--- src/rtl/ex_trap_arbiter.sv ---
`default_nettype none
// ============================================================================
//  Module   : ex_trap_arbiter
//  Purpose  : Latches rising edges of peripheral interrupt lines into pending
//             bits and arbitrates the enabled pending sources onto the core's
//             single external-trap valid/ready handshake, reporting the
//             granted source id.
//  Revision : 1.0 - initial release
// ----------------------------------------------------------------------------
//  Ports
//    clk        in   1        system clock
//    rst_n      in   1        asynchronous active-low reset
//    src_irq    in   SRC_NUM  peripheral interrupt levels (sync to clk)
//    irq_en     in   SRC_NUM  per-source enable
//    pend_clr   in   SRC_NUM  software clear of pending bits (pulses)
//    pend       out  SRC_NUM  pending status
//    trap_valid out  1        to core_ex_trap_valid
//    trap_ready in   1        from core_ex_trap_ready
//    trap_id    out  ID_W     granted source index, stable while trap_valid
//  Build option
//    EX_TRAP_RR_EN  defined   : round-robin priority starting at rr_ptr
//                   undefined : fixed priority, lowest index wins
// ============================================================================
module ex_trap_arbiter #(
  parameter int SRC_NUM = 8,
  parameter int ID_W    = 3
) (
  input  logic               clk,
  input  logic               rst_n,
  input  logic [SRC_NUM-1:0] src_irq,
  input  logic [SRC_NUM-1:0] irq_en,
  input  logic [SRC_NUM-1:0] pend_clr,
  output logic [SRC_NUM-1:0] pend,
  output logic               trap_valid,
  input  logic               trap_ready,
  output logic [ID_W-1:0]    trap_id
);

  typedef enum logic [1:0] {
    ST_IDLE = 2'd0,
    ST_REQ  = 2'd1,
    ST_GAP  = 2'd2
  } state_t;

  state_t             state_q, state_d;
  logic [SRC_NUM-1:0] src_q;
  logic [SRC_NUM-1:0] pend_q, pend_d;
  logic               trap_valid_q, trap_valid_d;
  logic [ID_W-1:0]    trap_id_q, trap_id_d;

  logic [SRC_NUM-1:0] w_rise;
  logic [SRC_NUM-1:0] w_cand;
  logic [SRC_NUM-1:0] w_hs_clr;
  logic               w_hs;
  logic               w_any;
  logic [ID_W-1:0]    w_winner;

  assign w_rise = src_irq & ~src_q;
  assign w_cand = pend_q & irq_en;
  assign w_any  = |w_cand;
  assign w_hs   = trap_valid_q & trap_ready;

  // A fresh edge outranks both software clear and the handshake clear.
  assign w_hs_clr = w_hs ? (SRC_NUM'(1) << trap_id_q) : '0;
  assign pend_d   = w_rise | (pend_q & ~pend_clr & ~w_hs_clr);

`ifdef EX_TRAP_RR_EN
  logic [ID_W-1:0] rr_ptr_q, rr_ptr_d;

  // Scan starting at rr_ptr, wrapping modulo SRC_NUM; first hit wins.
  always_comb begin
    int   idx;
    logic found;
    idx      = 0;
    found    = 1'b0;
    w_winner = '0;
    for (int k = 0; k < SRC_NUM; k++) begin
      idx = (int'(rr_ptr_q) + k) % SRC_NUM;
      if (!found && w_cand[idx]) begin
        w_winner = ID_W'(idx);
        found    = 1'b1;
      end
    end
  end

  always_comb begin
    rr_ptr_d = rr_ptr_q;
    if (w_hs) begin
      rr_ptr_d = (trap_id_q == ID_W'(SRC_NUM - 1)) ? '0 : trap_id_q + 1'b1;
    end
  end

  always_ff @(posedge clk or negedge rst_n) begin
    if (!rst_n) rr_ptr_q <= '0;
    else        rr_ptr_q <= rr_ptr_d;
  end
`else
  // Descending scan so the lowest set index is the last one written.
  always_comb begin
    w_winner = '0;
    for (int i = SRC_NUM - 1; i >= 0; i--) begin
      if (w_cand[i]) w_winner = ID_W'(i);
    end
  end
`endif

  always_comb begin
    state_d      = state_q;
    trap_valid_d = trap_valid_q;
    trap_id_d    = trap_id_q;
    unique case (state_q)
      ST_IDLE: begin
        if (w_any) begin
          trap_id_d    = w_winner;
          trap_valid_d = 1'b1;
          state_d      = ST_REQ;
        end
      end
      ST_REQ: begin
        // Mask or clear of the granted source does not retract the request.
        if (w_hs) begin
          trap_valid_d = 1'b0;
          state_d      = ST_GAP;
        end
      end
      ST_GAP: begin
        trap_valid_d = 1'b0;
        state_d      = ST_IDLE;
      end
      default: begin
        trap_valid_d = 1'b0;
        state_d      = ST_IDLE;
      end
    endcase
  end

  always_ff @(posedge clk or negedge rst_n) begin
    if (!rst_n) begin
      state_q      <= ST_IDLE;
      src_q        <= '0;
      pend_q       <= '0;
      trap_valid_q <= 1'b0;
      trap_id_q    <= '0;
    end else begin
      state_q      <= state_d;
      src_q        <= src_irq;
      pend_q       <= pend_d;
      trap_valid_q <= trap_valid_d;
      trap_id_q    <= trap_id_d;
    end
  end

  assign pend       = pend_q;
  assign trap_valid = trap_valid_q;
  assign trap_id    = trap_id_q;

endmodule
`default_nettype wire

--- config.mk ---
export PLATFORM = ihp-sg13g2
export DESIGN_NAME = ex_trap_arbiter
export DESIGN_NICKNAME = d
export VERILOG_FILES = /design/src/rtl/ex_trap_arbiter.sv
export SDC_FILE = /design/constraint.sdc
export NUM_CORES = 1
export LEC_CHECK = 0
export ABC_AREA = 0
export CAP_MARGIN = 20
export CORE_AREA = 35 35 98 101
export DETAILED_ROUTE_END_ITERATION = 16
export DIE_AREA = 0 0 133 136
export DONT_BUFFER_PORTS = 1
export PLACE_DENSITY_LB_ADDON = 0.12
export SYNTH_ARGS = -nofsm -noshare
export SYNTH_HDL_FRONTEND = slang
export SYNTH_SLANG_ARGS = --single-unit
--- constraint.sdc ---
create_clock -name clk -period 0.95 [get_ports clk]
set_input_delay 0 -clock clk [delete_from_list [all_inputs] [get_ports clk]]
set_output_delay 0 -clock clk [all_outputs]
set_load 0.01 [all_outputs]
==> metrics list, run 1 <==
- STA puts the critical path data arrival time at 0.93 ns.
- Of the synthesized area, sequential elements account for 62.45%.
* Switching component of the power: 0.5109 mW
- The largest single stage delay on the critical path is 0.24 ns.
- Final count of hold timing violations: 0
* Power share of the clock group: 14.3%
- Across the VDD grid, the largest voltage drop is 6.433 mV.
- The tree is rooted in a buf_2.
* Final worst hold slack: 0.03196 ns
- Number of max-cap violations: 0
* Count of buffering cells on the critical path with inverters included: 0
* Critical hold path startpoint: irq_en[2]
- The initial utilization of the core area, before any placement, comes to 43.32%.
- Placed wire-length estimate after detailed placement: 3369 um
* Internal reg-to-reg setup slack: 0.11 ns
- In this run the critical register-to-register path is captured at trap_id[0].
* Hold Crit Class: input pin to register
* WP data required: 1.04 ns
- CTS H-tree lvls: 2
- Switching share of power: 23.83%
- DR WL Metal3: 1911 um
* Total DRC errors in the routed layout: 0
* Summed instance area of the synthesized netlist: 0.001647 mm2
- The critical path is of the register to register type.
- Summed over all layers, the global routing overflow is 0.
* Vias in the first global route: 817
* Wire per inst: 33.49 um
- STA classifies the critical path startpoint as a register.
- Area of the multi-input gates: 575.2 um2
* Proportion of power drawn by flip-flops and latches: 67.9%
- The number of clock buffers added by TritonCTS is 5.
- Well-Tap Cells: 0
- Global-route wire length before repair: 6033 um
- Number of clock sinks: 21
- Of all nets on the critical path, the largest fanout is 4.
- The first TritonRoute pass finished after 4 iterations.
- Leaving out fill and tap cells, the most frequent cell in the layout is dfrbpq_1.
- The critical path goes through a22oi_1 -> nand3_1 -> o21ai_1 -> o21ai_1.
- The run finished with clean final reports.
* Max-fanout violation count: 0
- Post-route clock skew: 0.006233 ns
* Buffer depth of the longest clock path: 2
- Headroom to the max-slew limit came out at 90.81%.
- The floorplan step set the die height to 136 um.
- Clock latency on the worst-skew pair: 0.20 ns
* Row count: 16
- Post-synthesis area per instance: 17.91 um2
* Initial antenna violation count: 0
- Synthesis produced a netlist whose cell count is 92.
- Final worst-path cycle share: 88.19%
* FF/Latch Area: 0.001029 mm2
- At the end of the flow, the number of nets in the layout was 156.
- Total negative slack: 0 ns
* Area overhead of the layout relative to synthesis: 27.42%
* Nets in the synthesized netlist: 119
- Wires add up to 4354 um.
- Diodes inserted: 0
- Part of the total power dissipated in combinational logic: 17.8%
- Derived from the worst setup path, the maximum achievable clock frequency is 1.194 GHz.
- The region available for standard cell placement spans 0.003803 mm2.
- In this run the post-CTS setup repair buffer count came out at 0.
- The worst hold path passes through 3 cells.
- LEAKAGE: 118.8 nW
* Yosys cell types: 15
* Largest net degree at the start of global routing: 22
- In this run, synthesis produced a sequential element count of 21.
* Hold Crit Endpoint: trap_id[0]
- Commonest non-fill, non-tap cells in the layout: dfrbpq_1, o21ai_1, dlygate4sd3_1
- The routed design could run at a clock period as short as 0.8378 ns.
- DIE WIDTH: 133 um
* Clock tree from TritonCTS: done
* Top Ports: 39
* Cell internal pwr: 1.633 mW
- Total Die Area: 0.01809 mm2
- The layout has 213 filler cells.
- Count of warnings emitted by yosys: 1
- For this block, the via count after detailed routing is 806.
* Total power divided by cell area: 1021 mW/mm2
- Cell repeated most along the worst path: o21ai_1
- At the placement stage, the worst setup path has a slack of 0.1181 ns.
- Post-route worst setup slack: 0.1122 ns
- GR Util All Layers: 3.216%
- Clock slew at reported path FFs: 0.07 ns
- CP max stage cell: dfrbpq_1
* Critical path capture point type: register
- Cells with a size suffix above 1 make up 3.846% of the layout.
- Number of antenna-violating nets in the routed design: 0
* Depth of the worst register-to-register path: 4
* Metal2 layer wirelength in the final routing: 2371 um
- On the critical path the largest part of the delay comes from compound AO/OA/AOI/OAI gates.
* Final-report setup violation count: 0
* Routability congestion estimate: 0.5428
- For this block, the initial DRC count from the detailed router was 20.
- RSZ-0062 raised after global routing: false
- IO Port Bufs: 0
- Worst r2r src: pend[7]
* Vias per std cell: 6.200
- Length of routed Metal4 wiring: 71 um
* Actual slew at the worst max-slew pin: 0.2303 ns
- The final-report max-slew violation count came to 0.
## what timing repair did
item	CTS	global route
endpoints found under the hold margin	40	0
gates resized for setup	0	0
hold buffers	19	0
## flip-flops by register name, indices dropped and copies added (netlist names)
name and count:
pend 8, src_q 8, state_q 2, trap_id 3
## cells in the mapped netlist, drive strengths merged
| cell | number | share of area [%] |
|---|---|---|
| dfrbpq | 21 | 62 |
| and4 | 1 | 0.88 |
| o21ai | 19 | 10 |
| nand2 | 5 | 2.2 |
| a22oi | 5 | 3.3 |
| nor2b | 6 | 3.3 |
| nand2b | 7 | 3.9 |
| nand3 | 2 | 1.1 |
| nor2 | 4 | 1.8 |
| a21oi | 6 | 3.3 |
| and2 | 3 | 1.7 |
| inv | 8 | 2.6 |
| a221oi | 1 | 0.88 |
| or2 | 2 | 1.1 |
| nor3 | 2 | 1.1 |
## area by class of cell
class                   instances  area share, %
inverters                       8          2.074
clock inverters                 3         0.7779
clock buffers                   5          2.161
repair buffers                 30          18.58
multi-input cells              63          27.40
flip-flops and latches         21          49.01
## through the flow
| stage | cells | util (%) | total power, mW | area [um2] |
|---|---|---|---|---|
| 3_3_place_gp | 100 | 44.85 | 1.792 | 1706 |
| 5_1_grt | 130 | 55.20 | 2.245 | 2099 |
| 6_report | 130 | 55.20 | 2.144 | 2099 |
| 2_1_floorplan | 92 | - | 1.660 | 1647 |
| 4_1_cts | 127 | 54.63 | 2.159 | 2077 |
| 3_5_place_dp | 100 | 44.85 | 1.795 | 1706 |
## worst register-to-register path, stage delays in order, from the launching register on
cell and delay, ns:
dfrbpq_1 0.24, a22oi_1 0.16, nand3_1 0.15, o21ai_1 0.12, o21ai_1 0.07
## cells by family (layout without fill, tap and decap cells)
group / Yosys count / in the layout / share of synthesized area (%)
and+or+nand+nor: 32 / 32 / 16.96
AOI/OAI and AO/OA: 31 / 31 / 17.94
DFF: 21 / 21 / 62.45
buffers and inverters: 8 / 46 / 2.643
## worst max path at each step
stage	start	to	depth (start not counted)	slack, ns
final	pend[7]	trap_id[0]	4	0.11
after CTS	rst_n	pend[1]	1	0.08
after detailed placement	pend[7]	trap_id[0]	4	0.12
after global placement	pend[7]	trap_id[0]	4	0.14
after global routing	pend[6]	trap_id[0]	4	0.05
after floorplan	pend[2]	trap_id[0]	4	0.18
## metal layers
| metal | vias up | part of all wire, % | global-route usage, % |
|---|---|---|---|
| Metal1 | 407 | - | - |
| Metal2 | 381 | 54 | 8.215 |
| Metal3 | 18 | 44 | 5.022 |
| Metal4 | 0 | 1.6 | 0 |
| Metal5 | - | 0 | 0 |
## power groups by stage
stage	clock (mW)	sequential, mW	combinational [mW]
2_1_floorplan	0	1.47	0.192
3_3_place_gp	0	1.47	0.318
3_5_place_dp	0	1.48	0.320
4_1_cts	0.319	1.46	0.384
5_1_grt	0.350	1.47	0.425
6_report	0.306	1.46	0.382
No activity file was read; power rests on OpenSTA's default activity.
==> inputs of run 2 (changes only) <==
--- a/config.mk
+++ b/config.mk
@@ -5,7 +5,7 @@
 export SDC_FILE = /design/constraint.sdc
 export NUM_CORES = 1
 export LEC_CHECK = 0
-export ABC_AREA = 0
+export ABC_AREA = 1
 export CAP_MARGIN = 20
 export CORE_AREA = 35 35 98 101
 export DETAILED_ROUTE_END_ITERATION = 16
==> metrics list, run 2 <==
- IO Port Bufs: 0
* WP data required: 1.05 ns
* Diodes inserted: 0
- Simple-gate portion of the synthesized area: 28.09%
- CTS H-tree lvls: 2
- Kind of critical path: register to register
* Initial core utilization: 45.18%
* Count of warnings emitted by yosys: 1
* Post-synthesis cell count: 98
* Dominant combinational cell family by area after synthesis: simple AND/OR/NAND/NOR gates
- STA classifies the critical path endpoint as a register.
* Maximum fanout along the worst path: 6
- Cell taking the most area after synthesis: dfrbpq_1
- Final worst-path cycle share: 87.63%
- Leading post-synthesis cells by cell area: dfrbpq_1, nand2_2, nand3b_1
- Gates resized during post-CTS repair numbered 0.
- Of the synthesized area, sequential elements account for 59.87%.
- The flow ran to the end, and the final reports show no timing, DRC or antenna violations.
- Setup violations remaining at the end of the flow were counted as 0.
* Vias in the first global route: 794
- Worst r2r src: pend[7]
- In this run the deepest clock path goes through 2 buffers.
* Number of antenna-violating nets in the routed design: 0
* CP Launch Type: register
* Well-Tap Cells: 0
- First DRT Iteration DRCs: 37
- Across all hold checks on the routed design, the worst slack comes to 0.02204 ns.
* Area of the multi-input gates: 602.4 um2
- Vias: 717
- In this run the power density over the cells is 992.2 mW/mm2.
- Clock tree from TritonCTS: done
- The worst pin sits at a relative slew slack of 91.23%.
- Top Ports: 39
- For this run, the leading register cell type out of synthesis is dfrbpq_1.
* Clock period minus worst slack: 0.8325 ns
- Actual slew at the worst max-slew pin: 0.2199 ns
- After detailed routing, the number of remaining DRC violations is 0.
- Vias per std cell: 5.234
* Global-route wire length before repair: 5522 um
- Placed Instance Area: 0.001769 mm2
- Total global routing overflow: 0
* Commonest non-fill, non-tap cells in the layout: dfrbpq_1, dlygate4sd3_1, inv_1
- The commonest cells after synthesis are dfrbpq_1, inv_1, nand2_1.
- Arrival time at the worst endpoint: 0.93 ns
* LEAKAGE: 114.5 nW
- FF/Latch Area: 0.001029 mm2
* Wire length after detailed routing: 4070 um
- Clock buffer count from CTS: 5
* CTS Root Cell: buf_2
- The max-fanout violation count is 0.
- Capturing point of the worst reg2reg path: trap_id[0]
* Share of cell area taken by muxes after synthesis: 0%
- For this run, global-route usage on Metal3 was measured as 4.964%.
- Internal reg-to-reg setup slack: 0.12 ns
- Wire per inst: 29.71 um
* Most repeated cell in the gate-level netlist after synthesis: dfrbpq_1
* GR Util All Layers: 3.061%
* RSZ-0062 raised after global routing: false
* Row count: 16
- At the end of routability-driven placement, the weighted congestion stood at 0.4954.
* Yosys cell types: 14
- Most common library cell in the layout ignoring fill and taps: dfrbpq_1
- Total negative slack: 0 ns
- The final count of hold timing violations is 0.
- Nets in the synthesized netlist: 125
- The final-report max-slew violation count came to 0.
* Total Die Area: 0.01809 mm2
- Total Nets Final: 163
* Min-Delay Path Depth: 5
- Maximum clock rate: 1.201 GHz
* Filler cell count in the final layout: 212
- Share of Yosys cell area claimed by the top area cell type: 59.87%
* Global-route Metal4 utilization: 0%
* Number of clock sinks: 21
* Metal2 layer usage reported by global route: 7.581%
- Entering global routing, the biggest net connects 22 pins.
- Placed wire-length estimate after detailed placement: 3165 um
* Clock slew at reported path FFs: 0.07 ns
- Clock latency on the worst-skew pair: 0.21 ns
* Cts-stage hold buffer count: 19
- Summed instance area of the synthesized netlist: 0.001718 mm2
* Compound-Gate Fraction of Synth Area: 6.967%
- Area of the placeable core: 0.003803 mm2
- Proportion of layout cells with a drive suffix above 1: 16.06%
* Hold Crit Class: input pin to register
- Area overhead of the layout relative to synthesis: 27.24%
- Post-route clock skew: 0.006735 ns
* Die height: 136 um
- For hold timing, the worst endpoint is trap_id[0].
- Synthesized-area fraction occupied by xor and xnor cells: 0%
- Initial antenna violation count: 0
- Post-CTS setup buffer count: 0
- The worst register-to-register path has a depth of 8.
- Summing all non-filler instances in the final layout gives an area of 0.002186 mm2.
- Post-synthesis area per instance: 17.53 um2
- VDD sags by at most 5.271 mV.
* Number of search-and-repair iterations in the first detailed-routing pass: 3
* Critical hold path startpoint: irq_en[2]
- Most utilized layer in the global route result: Metal2
* Number of max-cap violations: 0
* DIE WIDTH: 133 um
- After synthesis the netlist holds a flip-flop and latch count of 21.
run 2: how the worst max path moves through the flow:
stage	end	start	cells past startpoint	slack, ns
after global placement	pend[5]	trap_id[2]	5	0.14
after global routing	pend[2]	state_q[0]	5	0.03
final	trap_id[0]	pend[7]	8	0.12
after CTS	pend[5]	rst_n	1	0.11
after detailed placement	pend[5]	trap_id[2]	5	0.14
after floorplan	trap_id[0]	pend[7]	8	0.24
run 2: area by class of cell:
class	count	share of cell area [%]
Sequential cell	21	47.05
Multi-Input combinational cell	61	27.55
Timing Repair Buffer	31	18.59
Inverter	16	3.983
Clock buffer	5	2.075
Clock inverter	3	0.7469
run 2: critical path: stages, from the launching register on:
cell      delay, ns
dfrbpq_1       0.26
nand2_2        0.08
nand2_1        0.06
nor2_2         0.05
nand2_2        0.04
nand2_2        0.09
nor2b_2        0.06
nand2_1        0.06
nand2_1        0.03
run 2: per-layer routing:
metal / routed length [um] / share of wire (%)
Metal2: 2255 / 55
Metal3: 1811 / 44
Metal4: 3 / 0.074
Metal5: 0 / 0
run 2: cell families (layout without fill, tap and decap cells):
kind of cell	Yosys count	after routing
AO/OA/AOI/OAI	13	13
buffers and inverters	16	55
flip-flops	21	21
AND/OR/NAND/NOR	48	48
run 2: metrics by stage:
stage	cells	util, %	power [mW]	setup WS, ns
final	137	57.49	2.169	0.1175
after global routing	137	57.49	2.279	0.02602
after CTS	132	56.30	2.192	0.1059
after detailed placement	105	46.52	1.821	0.1355
after global placement	105	46.52	1.812	0.1383
after floorplan	98	-	1.700	0.2422
run 2: power breakdown:
group          total [mW]  internal (mW)  switching (mW)
Combinational       0.396          0.172           0.224
Clock               0.315          0.115           0.200
Sequential           1.46           1.36          0.0999
==> inputs of run 3 (changes only) <==
--- a/config.mk
+++ b/config.mk
@@ -11,7 +11,7 @@
 export DETAILED_ROUTE_END_ITERATION = 16
 export DIE_AREA = 0 0 133 136
 export DONT_BUFFER_PORTS = 1
-export PLACE_DENSITY_LB_ADDON = 0.12
+export PLACE_DENSITY = 0.64
 export SYNTH_ARGS = -nofsm -noshare
 export SYNTH_HDL_FRONTEND = slang
 export SYNTH_SLANG_ARGS = --single-unit
==> metrics list, run 3 (synthesized netlist as in run 2, its figures left out) <==
- Total global routing overflow: 0
* Max-fanout violation count: 0
* Maximum fanout along the worst path: 6
- Setup violations remaining at the end of the flow were counted as 0.
- The HPWL after detailed placement is 3133 um.
* Hold Crit Class: input pin to register
* LEAKAGE: 112.9 nW
- Final count of hold timing violations: 0
- After routing, the total negative slack on setup checks comes to 0 ns.
- Actual slew at the worst max-slew pin: 0.2249 ns
* Top Ports: 39
- The later pin in the worst-skew pair is clocked with a latency of 0.20 ns.
* Total Die Area: 0.01809 mm2
- Vias in the first global route: 757
* Proportion of layout cells with a drive suffix above 1: 16.18%
- Timing would allow up to 1.228 GHz.
* Row count: 16
- By startpoint and endpoint, the worst setup path is classified as register to register.
* Number of clock sinks: 21
* Critical hold path startpoint: irq_en[0]
- Using the TritonRoute via totals, the vias-per-cell ratio works out to 5.265.
* IO Port Bufs: 0
* Critical path capture point type: register
* Post-CTS sizing: 0
- For the final database, setup skew stands at 0.006026 ns.
- Run status: complete, no violations
* Total power of the final layout: 2.158 mW
- Entering global routing, the biggest net connects 22 pins.
- Worst voltage drop across the vdd grid: 5.773 mV
- In this run the horizontal extent of the chip is 133 um.
- Arrival time at the worst endpoint: 0.89 ns
* Internal reg-to-reg setup slack: 0.14 ns
- Area of the placeable core: 0.003803 mm2
- Compared with the post-synthesis result, the final layout area differs by 26.29%.
- Min-Delay Path Depth: 4
- Hold Crit Endpoint: trap_id[0]
- Total Nets Final: 162
* Clock period minus worst slack: 0.8142 ns
- Final worst-path cycle share: 85.71%
- In the routed design, unresolved DRC markers number 0.
* Initial core utilization: 45.18%
- Wire per inst: 28.82 um
- The multi-input combinational cells in the finished layout cover a total of 602.4 um2.
- After clock tree synthesis, the setup repair step added 0 buffers.
- Well-Tap Cells: 0
* WP data required: 1.03 ns
- Clock slew at reported path FFs: 0.06 ns
- In this run the critical register-to-register path is captured at trap_id[0].
* Diodes inserted: 0
* CP Launch Type: register
- Clock tree from TritonCTS: done
- Fin. max-slew vios: 0
- In this run, CTS created clock tree buffers numbering 5.
- Total power divided by cell area: 994.5 mW/mm2
- Depth of the worst register-to-register path: 8
* Number of max-cap violations: 0
- Routability congestion estimate: 0.5096
* Most common library cell in the layout ignoring fill and taps: dfrbpq_1
- Fill cells in the final layout number 217.
* Number of search-and-repair iterations in the first detailed-routing pass: 4
- The tree is rooted in a buf_2.
- FF/Latch Area: 0.001029 mm2
- Summed over all layers, the routed wires come to 3920 um.
- GR Util All Layers: 2.895%
- No sink is reached through more buffers than the 2 on the longest clock path.
- The library cells used most frequently in the layout, excluding fill and tap cells, are dfrbpq_1, inv_1, dlygate4sd3_1.
* Worst slew margin: 91.03%
- The initial antenna violation count was 0.
- In this run the remaining antenna-violating nets after routing total 0.
* Worst r2r src: pend[1]
- Setup repair after global routing left no endpoint under its margin.
- In this run, the number of DRC markers left after iteration 0 of detailed routing was 12.
- Die height: 136 um
- CTS H-tree lvls: 2
- The first global-routing pass estimated 5364 um of wire.
- Vias: 716
## run 3: changes by cell type in the layout (fill, tap and decap cells not counted)
| cell | previous run | this run |
|---|---|---|
| dlygate4sd3_1 | 20 | 19 |
## run 3: critical path, stage by stage, from the launching register on
cell	delay (ns)
dfrbpq_1	0.25
nand2_2	0.07
nand2_1	0.06
nor2_2	0.05
nand2_2	0.04
nand2_2	0.09
nor2b_2	0.06
nand2_1	0.06
nand2_1	0.03
## run 3: final cells by class
type / count / area share [%]
Clock inverter: 3 / 0.7525
Timing Repair Buffer: 30 / 17.98
Multi-Input combinational cell: 61 / 27.76
Clock buffer: 5 / 2.090
Inverter: 16 / 4.013
Sequential cell: 21 / 47.41
## run 3: layer usage
metal | wire length, um | vias to the layer above | GRT usage, %
Metal4 | 9 | 0 | 0
Metal2 | 2253 | 307 | 7.328
Metal5 | 0 | - | 0
Metal1 | - | 406 | -
Metal3 | 1657 | 3 | 4.573
## run 3: worst max path at each step
| stage | start | end | slack [ns] |
|---|---|---|---|
| 3_5_place_dp | trap_id[2] | pend[5] | 0.14 |
| 5_1_grt | pend[1] | trap_id[1] | 0.05 |
| 2_1_floorplan | pend[7] | trap_id[0] | 0.24 |
| 3_3_place_gp | trap_id[2] | pend[5] | 0.13 |
| 4_1_cts | rst_n | trap_id[0] | 0.10 |
| 6_report | pend[1] | trap_id[0] | 0.14 |
## run 3: repair_timing
item                                    CTS  global route
endpoints found under the setup margin    0             0
hold buffers                             19             0
endpoints found under the hold margin    40             0
## run 3: where the power goes
group          total (mW)  internal [mW]  switching [mW]
clock network       0.305          0.115           0.190
registers            1.46           1.36          0.0973
logic               0.397          0.171           0.226
## run 3: metrics by stage
step,hold slack [ns],std cells,setup WS [ns],util (%),area (um2)
2_1_floorplan,0.03223,98,0.2422,-,1718
3_3_place_gp,0.03296,106,0.1323,46.71,1776
3_5_place_dp,0.03297,106,0.1376,46.71,1776
4_1_cts,0.02103,133,0.1045,56.49,2148
5_1_grt,0.02856,136,0.05426,57.06,2170
6_report,0.03277,136,0.1358,57.06,2170
